$ cat config.mk
export PLATFORM = asap7
export DESIGN_NAME = dsp_macc_nch
export DESIGN_NICKNAME = d
export VERILOG_FILES = /design/src/rtl/dsp_macc_pkg.sv /design/src/rtl/dsp_preadd_mult.sv /design/src/rtl/dsp_macc_nch.sv
export SDC_FILE = /design/constraint.sdc
export NUM_CORES = 2
export LEC_CHECK = 0
export BUFFER_PORTS_ARGS = -buffer_cell BUFx4_ASAP7_75t_R
export CORE_MARGIN = 2
export CORE_UTILIZATION = 35
export CORNER = WC
export DETAILED_ROUTE_END_ITERATION = 16
export PLACE_DENSITY = 0.52
export REMOVE_ABC_BUFFERS = 1
export SLEW_MARGIN = 20
export SYNTH_ARGS = -nofsm -noshare
export SYNTH_HDL_FRONTEND = slang
export SYNTH_HIERARCHICAL = 1
export SYNTH_MINIMUM_KEEP_SIZE = 0
export SYNTH_SLANG_ARGS = --single-unit
$ cat constraint.sdc
# times in ps, capacitances in fF
create_clock -name CLK -period 3130 [get_ports CLK]
set_input_delay 939 -clock CLK [delete_from_list [all_inputs] [get_ports CLK]]
set_output_delay 939 -clock CLK [all_outputs]
set_load 5 [all_outputs]
$ cat src/rtl/dsp_macc_pkg.sv
// ============================================================================
// Module : dsp_macc_pkg
// Brief  : Shared mode encodings and the saturating-add helper for dsp_macc_nch.
// Rev    : 1.0  initial release
// ============================================================================
`default_nettype none

package dsp_macc_pkg;

  typedef enum logic [1:0] {
    INM_A   = 2'b00,
    INM_DPA = 2'b01,
    INM_DMA = 2'b10,
    INM_D   = 2'b11
  } inmode_e;

  typedef enum logic [1:0] {
    ACC_LOAD = 2'b00,
    ACC_ADD  = 2'b01,
    ACC_SUB  = 2'b10,
    ACC_CLR  = 2'b11
  } accmode_e;

  localparam int SAT_MAX_W = 128;

  // sum_i carries a (pw_i+1)-bit signed value sign-extended to SAT_MAX_W+1 bits;
  // the result is clamped to the signed range of pw_i bits.
  function automatic logic [SAT_MAX_W-1:0] sat_add(input logic [SAT_MAX_W:0] sum_i,
                                                   input logic [7:0]         pw_i);
    logic                 sgn;
    logic                 top;
    logic [SAT_MAX_W-1:0] res;
    sgn = sum_i[pw_i];
    top = sum_i[pw_i - 8'd1];
    res = sum_i[SAT_MAX_W-1:0];
    if (sgn != top) begin
      for (int i = 0; i < SAT_MAX_W; i++) begin
        res[i] = (i < int'(pw_i) - 1) ? ~sgn : sgn;
      end
    end
    return res;
  endfunction

endpackage

`default_nettype wire

$ cat src/rtl/dsp_preadd_mult.sv
// ============================================================================
// Module : dsp_preadd_mult
// Brief  : Input registers, signed pre-adder and multiplier with optional
//          MREG stage; channel/mode/addend sideband travels with the data.
// Rev    : 1.0  initial release
// ============================================================================
`default_nettype none

module dsp_preadd_mult
  import dsp_macc_pkg::*;
#(
  parameter  int A_W  = 25,
  parameter  int B_W  = 18,
  parameter  int D_W  = 25,
  parameter  int P_W  = 48,
  parameter  int CH_W = 2,
  parameter  int MREG = 1,
  localparam int AD_W = ((A_W > D_W) ? A_W : D_W) + 1,
  localparam int M_W  = AD_W + B_W
) (
  input  logic                   clk_i,
  input  logic                   rst_i,
  input  logic                   valid_i,
  input  logic [CH_W-1:0]        ch_i,
  input  logic [A_W-1:0]         a_i,
  input  logic [D_W-1:0]         d_i,
  input  logic [B_W-1:0]         b_i,
  input  logic [P_W-1:0]         c_i,
  input  logic [1:0]             inmode_i,
  input  logic [1:0]             accmode_i,
  output logic                   valid_o,
  output logic [CH_W-1:0]        ch_o,
  output logic signed [P_W-1:0]  c_o,
  output logic [1:0]             accmode_o,
  output logic signed [M_W-1:0]  m_o
);

  logic                  s1_valid_q;
  logic [CH_W-1:0]       s1_ch_q;
  logic signed [A_W-1:0] s1_a_q;
  logic signed [D_W-1:0] s1_d_q;
  logic signed [B_W-1:0] s1_b_q;
  logic signed [P_W-1:0] s1_c_q;
  logic [1:0]            s1_inmode_q;
  logic [1:0]            s1_accmode_q;

  always_ff @(posedge clk_i or posedge rst_i) begin
    if (rst_i) begin
      s1_valid_q   <= 1'b0;
      s1_ch_q      <= '0;
      s1_a_q       <= '0;
      s1_d_q       <= '0;
      s1_b_q       <= '0;
      s1_c_q       <= '0;
      s1_inmode_q  <= '0;
      s1_accmode_q <= '0;
    end else begin
      s1_valid_q   <= valid_i;
      s1_ch_q      <= ch_i;
      s1_a_q       <= a_i;
      s1_d_q       <= d_i;
      s1_b_q       <= b_i;
      s1_c_q       <= c_i;
      s1_inmode_q  <= inmode_i;
      s1_accmode_q <= accmode_i;
    end
  end

  logic signed [AD_W-1:0] a_ext;
  logic signed [AD_W-1:0] d_ext;
  logic signed [AD_W-1:0] ad_d;

  assign a_ext = AD_W'(s1_a_q);
  assign d_ext = AD_W'(s1_d_q);

  always_comb begin
    ad_d = a_ext;
    case (inmode_e'(s1_inmode_q))
      INM_A:   ad_d = a_ext;
      INM_DPA: ad_d = d_ext + a_ext;
      INM_DMA: ad_d = d_ext - a_ext;
      INM_D:   ad_d = d_ext;
      default: ad_d = a_ext;
    endcase
  end

  logic                   s2_valid_q;
  logic [CH_W-1:0]        s2_ch_q;
  logic signed [AD_W-1:0] s2_ad_q;
  logic signed [B_W-1:0]  s2_b_q;
  logic signed [P_W-1:0]  s2_c_q;
  logic [1:0]             s2_accmode_q;

  always_ff @(posedge clk_i or posedge rst_i) begin
    if (rst_i) begin
      s2_valid_q   <= 1'b0;
      s2_ch_q      <= '0;
      s2_ad_q      <= '0;
      s2_b_q       <= '0;
      s2_c_q       <= '0;
      s2_accmode_q <= '0;
    end else begin
      s2_valid_q   <= s1_valid_q;
      s2_ch_q      <= s1_ch_q;
      s2_ad_q      <= ad_d;
      s2_b_q       <= s1_b_q;
      s2_c_q       <= s1_c_q;
      s2_accmode_q <= s1_accmode_q;
    end
  end

  // Both operands widened to the full product width so the multiply is exact.
  logic signed [M_W-1:0] prod_d;
  assign prod_d = M_W'(s2_ad_q) * M_W'(s2_b_q);

  logic                  mp_valid;
  logic [CH_W-1:0]       mp_ch;
  logic signed [P_W-1:0] mp_c;
  logic [1:0]            mp_accmode;
  logic signed [M_W-1:0] mp_m;

  generate
    if (MREG != 0) begin : g_mreg
      logic                  mreg_valid_q;
      logic [CH_W-1:0]       mreg_ch_q;
      logic signed [P_W-1:0] mreg_c_q;
      logic [1:0]            mreg_accmode_q;
      logic signed [M_W-1:0] mreg_m_q;

      always_ff @(posedge clk_i or posedge rst_i) begin
        if (rst_i) begin
          mreg_valid_q   <= 1'b0;
          mreg_ch_q      <= '0;
          mreg_c_q       <= '0;
          mreg_accmode_q <= '0;
          mreg_m_q       <= '0;
        end else begin
          mreg_valid_q   <= s2_valid_q;
          mreg_ch_q      <= s2_ch_q;
          mreg_c_q       <= s2_c_q;
          mreg_accmode_q <= s2_accmode_q;
          mreg_m_q       <= prod_d;
        end
      end

      assign mp_valid   = mreg_valid_q;
      assign mp_ch      = mreg_ch_q;
      assign mp_c       = mreg_c_q;
      assign mp_accmode = mreg_accmode_q;
      assign mp_m       = mreg_m_q;
    end else begin : g_no_mreg
      assign mp_valid   = s2_valid_q;
      assign mp_ch      = s2_ch_q;
      assign mp_c       = s2_c_q;
      assign mp_accmode = s2_accmode_q;
      assign mp_m       = prod_d;
    end
  endgenerate

  logic                  s3_valid_q;
  logic [CH_W-1:0]       s3_ch_q;
  logic signed [P_W-1:0] s3_c_q;
  logic [1:0]            s3_accmode_q;
  logic signed [M_W-1:0] s3_m_q;

  always_ff @(posedge clk_i or posedge rst_i) begin
    if (rst_i) begin
      s3_valid_q   <= 1'b0;
      s3_ch_q      <= '0;
      s3_c_q       <= '0;
      s3_accmode_q <= '0;
      s3_m_q       <= '0;
    end else begin
      s3_valid_q   <= mp_valid;
      s3_ch_q      <= mp_ch;
      s3_c_q       <= mp_c;
      s3_accmode_q <= mp_accmode;
      s3_m_q       <= mp_m;
    end
  end

  assign valid_o   = s3_valid_q;
  assign ch_o      = s3_ch_q;
  assign c_o       = s3_c_q;
  assign accmode_o = s3_accmode_q;
  assign m_o       = s3_m_q;

endmodule

`default_nettype wire

$ cat src/rtl/dsp_macc_nch.sv
// ============================================================================
// Module : dsp_macc_nch
// Brief  : Multi-channel pre-add/multiply-accumulate slice with a bank of NCH
//          accumulators, pattern-detect autoreset and overflow flags.
//          Define DSP_MACC_SAT_EN to clamp overflowing results instead of wrapping.
// Rev    : 1.0  initial release
// ============================================================================
`default_nettype none

module dsp_macc_nch
  import dsp_macc_pkg::*;
#(
  parameter  int             A_W       = 25,
  parameter  int             B_W       = 18,
  parameter  int             D_W       = 25,
  parameter  int             P_W       = 48,
  parameter  int             NCH       = 4,
  parameter  int             MREG      = 1,
  parameter  logic [P_W-1:0] PATTERN   = '0,
  parameter  logic [P_W-1:0] MASK      = '1,
  parameter  int             AUTORESET = 0,
  localparam int             CH_W      = (NCH > 1) ? $clog2(NCH) : 1
) (
  input  logic                  CLK,
  input  logic                  RST,
  input  logic                  IN_VALID,
  input  logic [CH_W-1:0]       CH,
  input  logic [A_W-1:0]        A,
  input  logic [D_W-1:0]        D,
  input  logic [B_W-1:0]        B,
  input  logic [P_W-1:0]        C,
  input  logic [1:0]            INMODE,
  input  logic [1:0]            ACCMODE,
  input  logic                  CLR_ALL,
  output logic                  OUT_VALID,
  output logic [CH_W-1:0]       OUT_CH,
  output logic [P_W-1:0]        P,
  output logic                  PATTERNDETECT,
  output logic                  OVERFLOW,
  output logic                  UNDERFLOW
);

  localparam int AD_W = ((A_W > D_W) ? A_W : D_W) + 1;
  localparam int M_W  = AD_W + B_W;

  generate
    if (P_W < M_W) begin : g_width_chk
      $error("dsp_macc_nch: P_W must be >= AD_W+B_W");
    end
`ifdef DSP_MACC_SAT_EN
    if (P_W > SAT_MAX_W) begin : g_sat_width_chk
      $error("dsp_macc_nch: P_W exceeds saturation helper width");
    end
`endif
  endgenerate

  logic                  s3_valid;
  logic [CH_W-1:0]       s3_ch;
  logic signed [P_W-1:0] s3_c;
  logic [1:0]            s3_accmode;
  logic signed [M_W-1:0] s3_m;

  dsp_preadd_mult #(
    .A_W  (A_W),
    .B_W  (B_W),
    .D_W  (D_W),
    .P_W  (P_W),
    .CH_W (CH_W),
    .MREG (MREG)
  ) u_preadd_mult (
    .clk_i     (CLK),
    .rst_i     (RST),
    .valid_i   (IN_VALID),
    .ch_i      (CH),
    .a_i       (A),
    .d_i       (D),
    .b_i       (B),
    .c_i       (C),
    .inmode_i  (INMODE),
    .accmode_i (ACCMODE),
    .valid_o   (s3_valid),
    .ch_o      (s3_ch),
    .c_o       (s3_c),
    .accmode_o (s3_accmode),
    .m_o       (s3_m)
  );

  logic ch_ok;
  logic take;

  generate
    if (NCH == (2 ** CH_W)) begin : g_ch_full
      assign ch_ok = 1'b1;
    end else begin : g_ch_range
      assign ch_ok = ({1'b0, s3_ch} < (CH_W+1)'(NCH));
    end
  endgenerate

  // Out-of-range channels turn into bubbles here, before any bank access.
  assign take = s3_valid & ch_ok;

  logic signed [P_W-1:0] bank_q [NCH];
  logic signed [P_W-1:0] acc_rd;

  always_comb begin
    acc_rd = '0;
    for (int k = 0; k < NCH; k++) begin
      if (s3_ch == CH_W'(k)) acc_rd = bank_q[k];
    end
  end

  logic signed [P_W:0] m_ext;
  logic signed [P_W:0] sum_d;

  assign m_ext = (P_W+1)'(s3_m);

  always_comb begin
    sum_d = '0;
    case (accmode_e'(s3_accmode))
      ACC_LOAD: sum_d = m_ext + (P_W+1)'(s3_c);
      ACC_ADD:  sum_d = (P_W+1)'(acc_rd) + m_ext;
      ACC_SUB:  sum_d = (P_W+1)'(acc_rd) - m_ext;
      ACC_CLR:  sum_d = '0;
      default:  sum_d = '0;
    endcase
  end

  logic                  ovf_d;
  logic                  unf_d;
  logic signed [P_W-1:0] res_d;
  logic                  pd_d;
  logic signed [P_W-1:0] store_d;

  assign ovf_d = ~sum_d[P_W] &  sum_d[P_W-1];
  assign unf_d =  sum_d[P_W] & ~sum_d[P_W-1];

`ifdef DSP_MACC_SAT_EN
  assign res_d = P_W'(sat_add((SAT_MAX_W+1)'(sum_d), 8'(P_W)));
`else
  assign res_d = sum_d[P_W-1:0];
`endif

  assign pd_d    = (((res_d ^ PATTERN) & ~MASK) == '0);
  assign store_d = ((AUTORESET != 0) && pd_d) ? '0 : res_d;

  always_ff @(posedge CLK or posedge RST) begin
    if (RST) begin
      for (int k = 0; k < NCH; k++) bank_q[k] <= '0;
    end else if (CLR_ALL) begin
      for (int k = 0; k < NCH; k++) bank_q[k] <= '0;
    end else begin
      for (int k = 0; k < NCH; k++) begin
        if (take && (s3_ch == CH_W'(k))) bank_q[k] <= store_d;
      end
    end
  end

  logic                  out_valid_q;
  logic [CH_W-1:0]       out_ch_q;
  logic signed [P_W-1:0] p_q;
  logic                  pd_q;
  logic                  ovf_q;
  logic                  unf_q;

  // Result and channel hold between samples; the flags only live for one pulse.
  always_ff @(posedge CLK or posedge RST) begin
    if (RST) begin
      out_valid_q <= 1'b0;
      out_ch_q    <= '0;
      p_q         <= '0;
      pd_q        <= 1'b0;
      ovf_q       <= 1'b0;
      unf_q       <= 1'b0;
    end else begin
      out_valid_q <= take;
      if (take) begin
        out_ch_q <= s3_ch;
        p_q      <= res_d;
        pd_q     <= pd_d;
        ovf_q    <= ovf_d;
        unf_q    <= unf_d;
      end else begin
        pd_q     <= 1'b0;
        ovf_q    <= 1'b0;
        unf_q    <= 1'b0;
      end
    end
  end

  assign OUT_VALID     = out_valid_q;
  assign OUT_CH        = out_ch_q;
  assign P             = p_q;
  assign PATTERNDETECT = pd_q;
  assign OVERFLOW      = ovf_q;
  assign UNDERFLOW     = unf_q;

endmodule

`default_nettype wire

==> key figures <==
Outcome
  • Status: finished, final reports clean

Timing
  • Max-slew violations: 0
  • Clk_skew: 13.9 ps
  • RSZ-0062 raised after global routing: false
  • Worst Max-Slew Pin Slew: 244 ps
  • Setup ws final: 1543 ps
  • Fmax: 0.630 GHz
  • Hold Slack: 55.0 ps
  • Final period util: 50.7%
  • Slew margin rel.: 23.9%
  • Fin. Hold Viols: 0
  • Final min period: 1587 ps
  • Setup violators final: 0
  • TNS Setup: 0 ps

Detailed routing
  • Via count: 50800
  • DRC Markers: 0
  • Vias per cell: 7.09
  • M3 wire len: 8.25 mm
  • Starting DRT DRC Count: 1336
  • DRT Pass-1 Iters: 4
  • Routed length per instance: 2.33 um
  • M2 wire length: 6.83 mm
  • Routed Antenna Nets: 0
  • Routed wl M4: 1.23 mm
  • Detailed Route WL: 16.7 mm

Critical path
  • Critical Path End Type: register
  • Arr. time, crit path: 1674 ps
  • Crit Path Max Fanout: 25
  • Setup CP Type: register to register
  • Crit path launch type: register
  • CP Data Required Time: 3218 ps
  • Flop-to-flop setup slack: 1543 ps

Synth
  • Synth area leader: DFFASRHQNx1
  • Yosys top cell area share: 31.3%
  • Post-synthesis cell type count: 47
  • Mean Syn Cell Area: 0.130 um^2
  • Async SR Flop Fraction: 100%
  • Largest family of logic cells by synthesized area: simple AND/OR/NAND/NOR gates
  • XOR/XNOR Fraction of Synth Area: 9.27%
  • Top_reg_cell synth: DFFASRHQNx1
  • Cells after synthesis: 6167
  • Cell Area, Synth: 799 um^2
  • Largest cells by area after synthesis: DFFASRHQNx1, FAx1, INVx1, NOR2x1, XNOR2x2
  • Yosys warnings: 33
  • Post-synthesis compound-gate area fraction: 15.8%
  • Sequential share of the synthesized area: 31.3%
  • Post-synthesis sequential element count: 659
  • Simple-gate area share of the yosys netlist: 19.1%
  • Adder-Cell Fraction of Synth Area: 13.4%

Clock tree
  • Hold_buf cts: 0
  • H-tree levels: 2
  • Root Driver: BUFx16f
  • TritonCTS Buffers: 42
  • Insertion delay to the later sink of the worst-skew pair: 127 ps
  • CTS Sinks: 659
  • Post_cts resized: 0
  • CTS tree: built
  • Post-CTS Setup Bufs: 0
  • Maximum buffer depth of the clock tree: 3
  • Clock Pin Slew Worst Setup and Hold Paths: 22 ps

GRT
  • First-pass GRT wire length: 25.9 mm
  • GRT overflow: 0
  • Largest net degree at the start of global routing: 88
  • Total Routing Usage GR: 7.44%
  • Vias in the first global route: 46700

Die
  • Chip width: 51.8 um
  • Die Y: 51.8 um
  • Starting density of the core: 35.3%
  • Floorplan row count: 176
  • DIE AREA: 2680 um^2
  • I/O pins: 180
  • Core area: 2270 um^2

Final layout
  • Footprint of the multi-input gates: 461 um^2
  • Register Area: 250 um^2
  • Share of cells above drive strength 1: 28.3%
  • FILL cells: 11200
  • Area delta synth->final: 7.47%
  • Nets@finish: 7257
  • Antenna diodes: 0

Placement
  • Final HPWL DP: 13.1 mm
  • Final GP Congestion: 0.589
  • Worst slack, placed: 1540 ps
  • I/O Buffers: 179

Flow run
  • Max_cap viols: 0

Hold path
  • Hold crit path type: register to register
critical path: stages (launching register included):
cell	delay [ps]
DFFASRHQNx1	119
BUFx2	128
NOR2x1	55
FAx1	72
INVx1	31
FAx1	187
INVx1	73
OR5x1	51
AND3x1	58
INVx1	31
FAx1	111
INVx1	35
FAx1	44
MAJx2	65
OR4x1	60
OA211x2	59
AO21x1	41
AO21x1	49
OA21x2	48
OA211x2	58
OA21x2	42
OA21x2	42
OA21x2	39
XOR2x2	48
worst paths after layout:
path / from / to / cells after the start
min reg2reg: u_preadd_mult/s2_c_q[36]$_DFF_PP0_ / u_preadd_mult/g_mreg.mreg_c_q[36]$_DFF_PP0_ / 1
min: u_preadd_mult/s2_c_q[36]$_DFF_PP0_ / u_preadd_mult/g_mreg.mreg_c_q[36]$_DFF_PP0_ / 1
max in group asynchronous: RST / u_preadd_mult/g_mreg.mreg_c_q[28]$_DFF_PP0_ / 5
max reg2reg: u_preadd_mult/s2_b_q[1]$_DFF_PP0_ / u_preadd_mult/g_mreg.mreg_m_q[41]$_DFF_PP0_ / 23
min in group asynchronous: RST / u_preadd_mult/c_o[4]$_DFF_PP0_ / 2
max: u_preadd_mult/s2_b_q[1]$_DFF_PP0_ / u_preadd_mult/g_mreg.mreg_m_q[41]$_DFF_PP0_ / 23
logic make-up after synthesis:
logic type | Yosys count
XOR/XNOR | 461
other | 2
AO/OA/AOI/OAI | 1066
buffers and inverters | 1702
adder cells (fa/ha/maj) | 579
AND/OR/NAND/NOR | 1698
flip-flops | 659
cell type report:
type,instances,share of cell area (%)
repair buffers,277,3.17
clock inverters,16,0.246
tie cells,659,3.36
inverters,1259,6.45
flip-flops and latches,659,29.1
clock buffers,60,2.53
well taps,441,1.50
multi-input cells,3804,53.7
registers in the layout (all words and copies together) (netlist names), 26 cells and up:
register                       flops
u_preadd_mult/s1_c_q              48
u_preadd_mult/m_o                 44
u_preadd_mult/s2_c_q              48
u_preadd_mult/g_mreg.mreg_c_q     48
P                                 48
u_preadd_mult/s2_ad_q             26
u_preadd_mult/c_o                 48
bank_q                           192
u_preadd_mult/g_mreg.mreg_m_q     44
metal layers:
metal / global-route usage [%] / part of all wire [%]
M7: 0 / 0
M4: 1.38 / 7.4
M3: 15.2 / 49
M5: 1.29 / 2.4
M6: 0 / 0
M2: 18.4 / 41
synthesized netlist by cell type, drive strengths merged, types with 123 or more instances:
| library cell | number |
|---|---|
| AND2 | 291 |
| AO21 | 275 |
| BUF | 443 |
| DFFASRHQN | 659 |
| FA | 429 |
| INV | 1259 |
| MAJ | 150 |
| NAND2 | 335 |
| NOR2 | 538 |
| OA21 | 164 |
| OA211 | 243 |
| OR2 | 155 |
| OR3 | 123 |
| XNOR2 | 238 |
| XOR2 | 223 |
cells in the final DEF (no fill, tap or decap), types with 37 or more instances in the layout:
cell type	count
OR4x1	60
AND2x2	291
AND4x1	37
INVx1	1248
AND3x1	98
FAx1	429
OA211x2	243
OR2x2	155
NOR2x1	538
AOI21x1	97
OR3x1	123
BUFx24	40
BUFx4	179
OA21x2	164
AO21x1	274
MAJx2	150
OAI21x1	64
BUFx2	59
DFFASRHQNx1	659
NAND2x1	335
XNOR2x2	228
XOR2x2	222
TIEHIx1	659
per-stage QoR:
step           cells  area (um^2)  util, %
4_1_cts         7170          858     37.9
5_1_grt         7175          859     37.9
3_3_place_gp    7091          834     36.8
3_5_place_dp    7094          834     36.8
6_report        7175          859     37.9
2_1_floorplan   6381          794        -
Power is not shown: default switching activity piles up to over one toggle a cycle in this logic, so the estimate is an artifact.
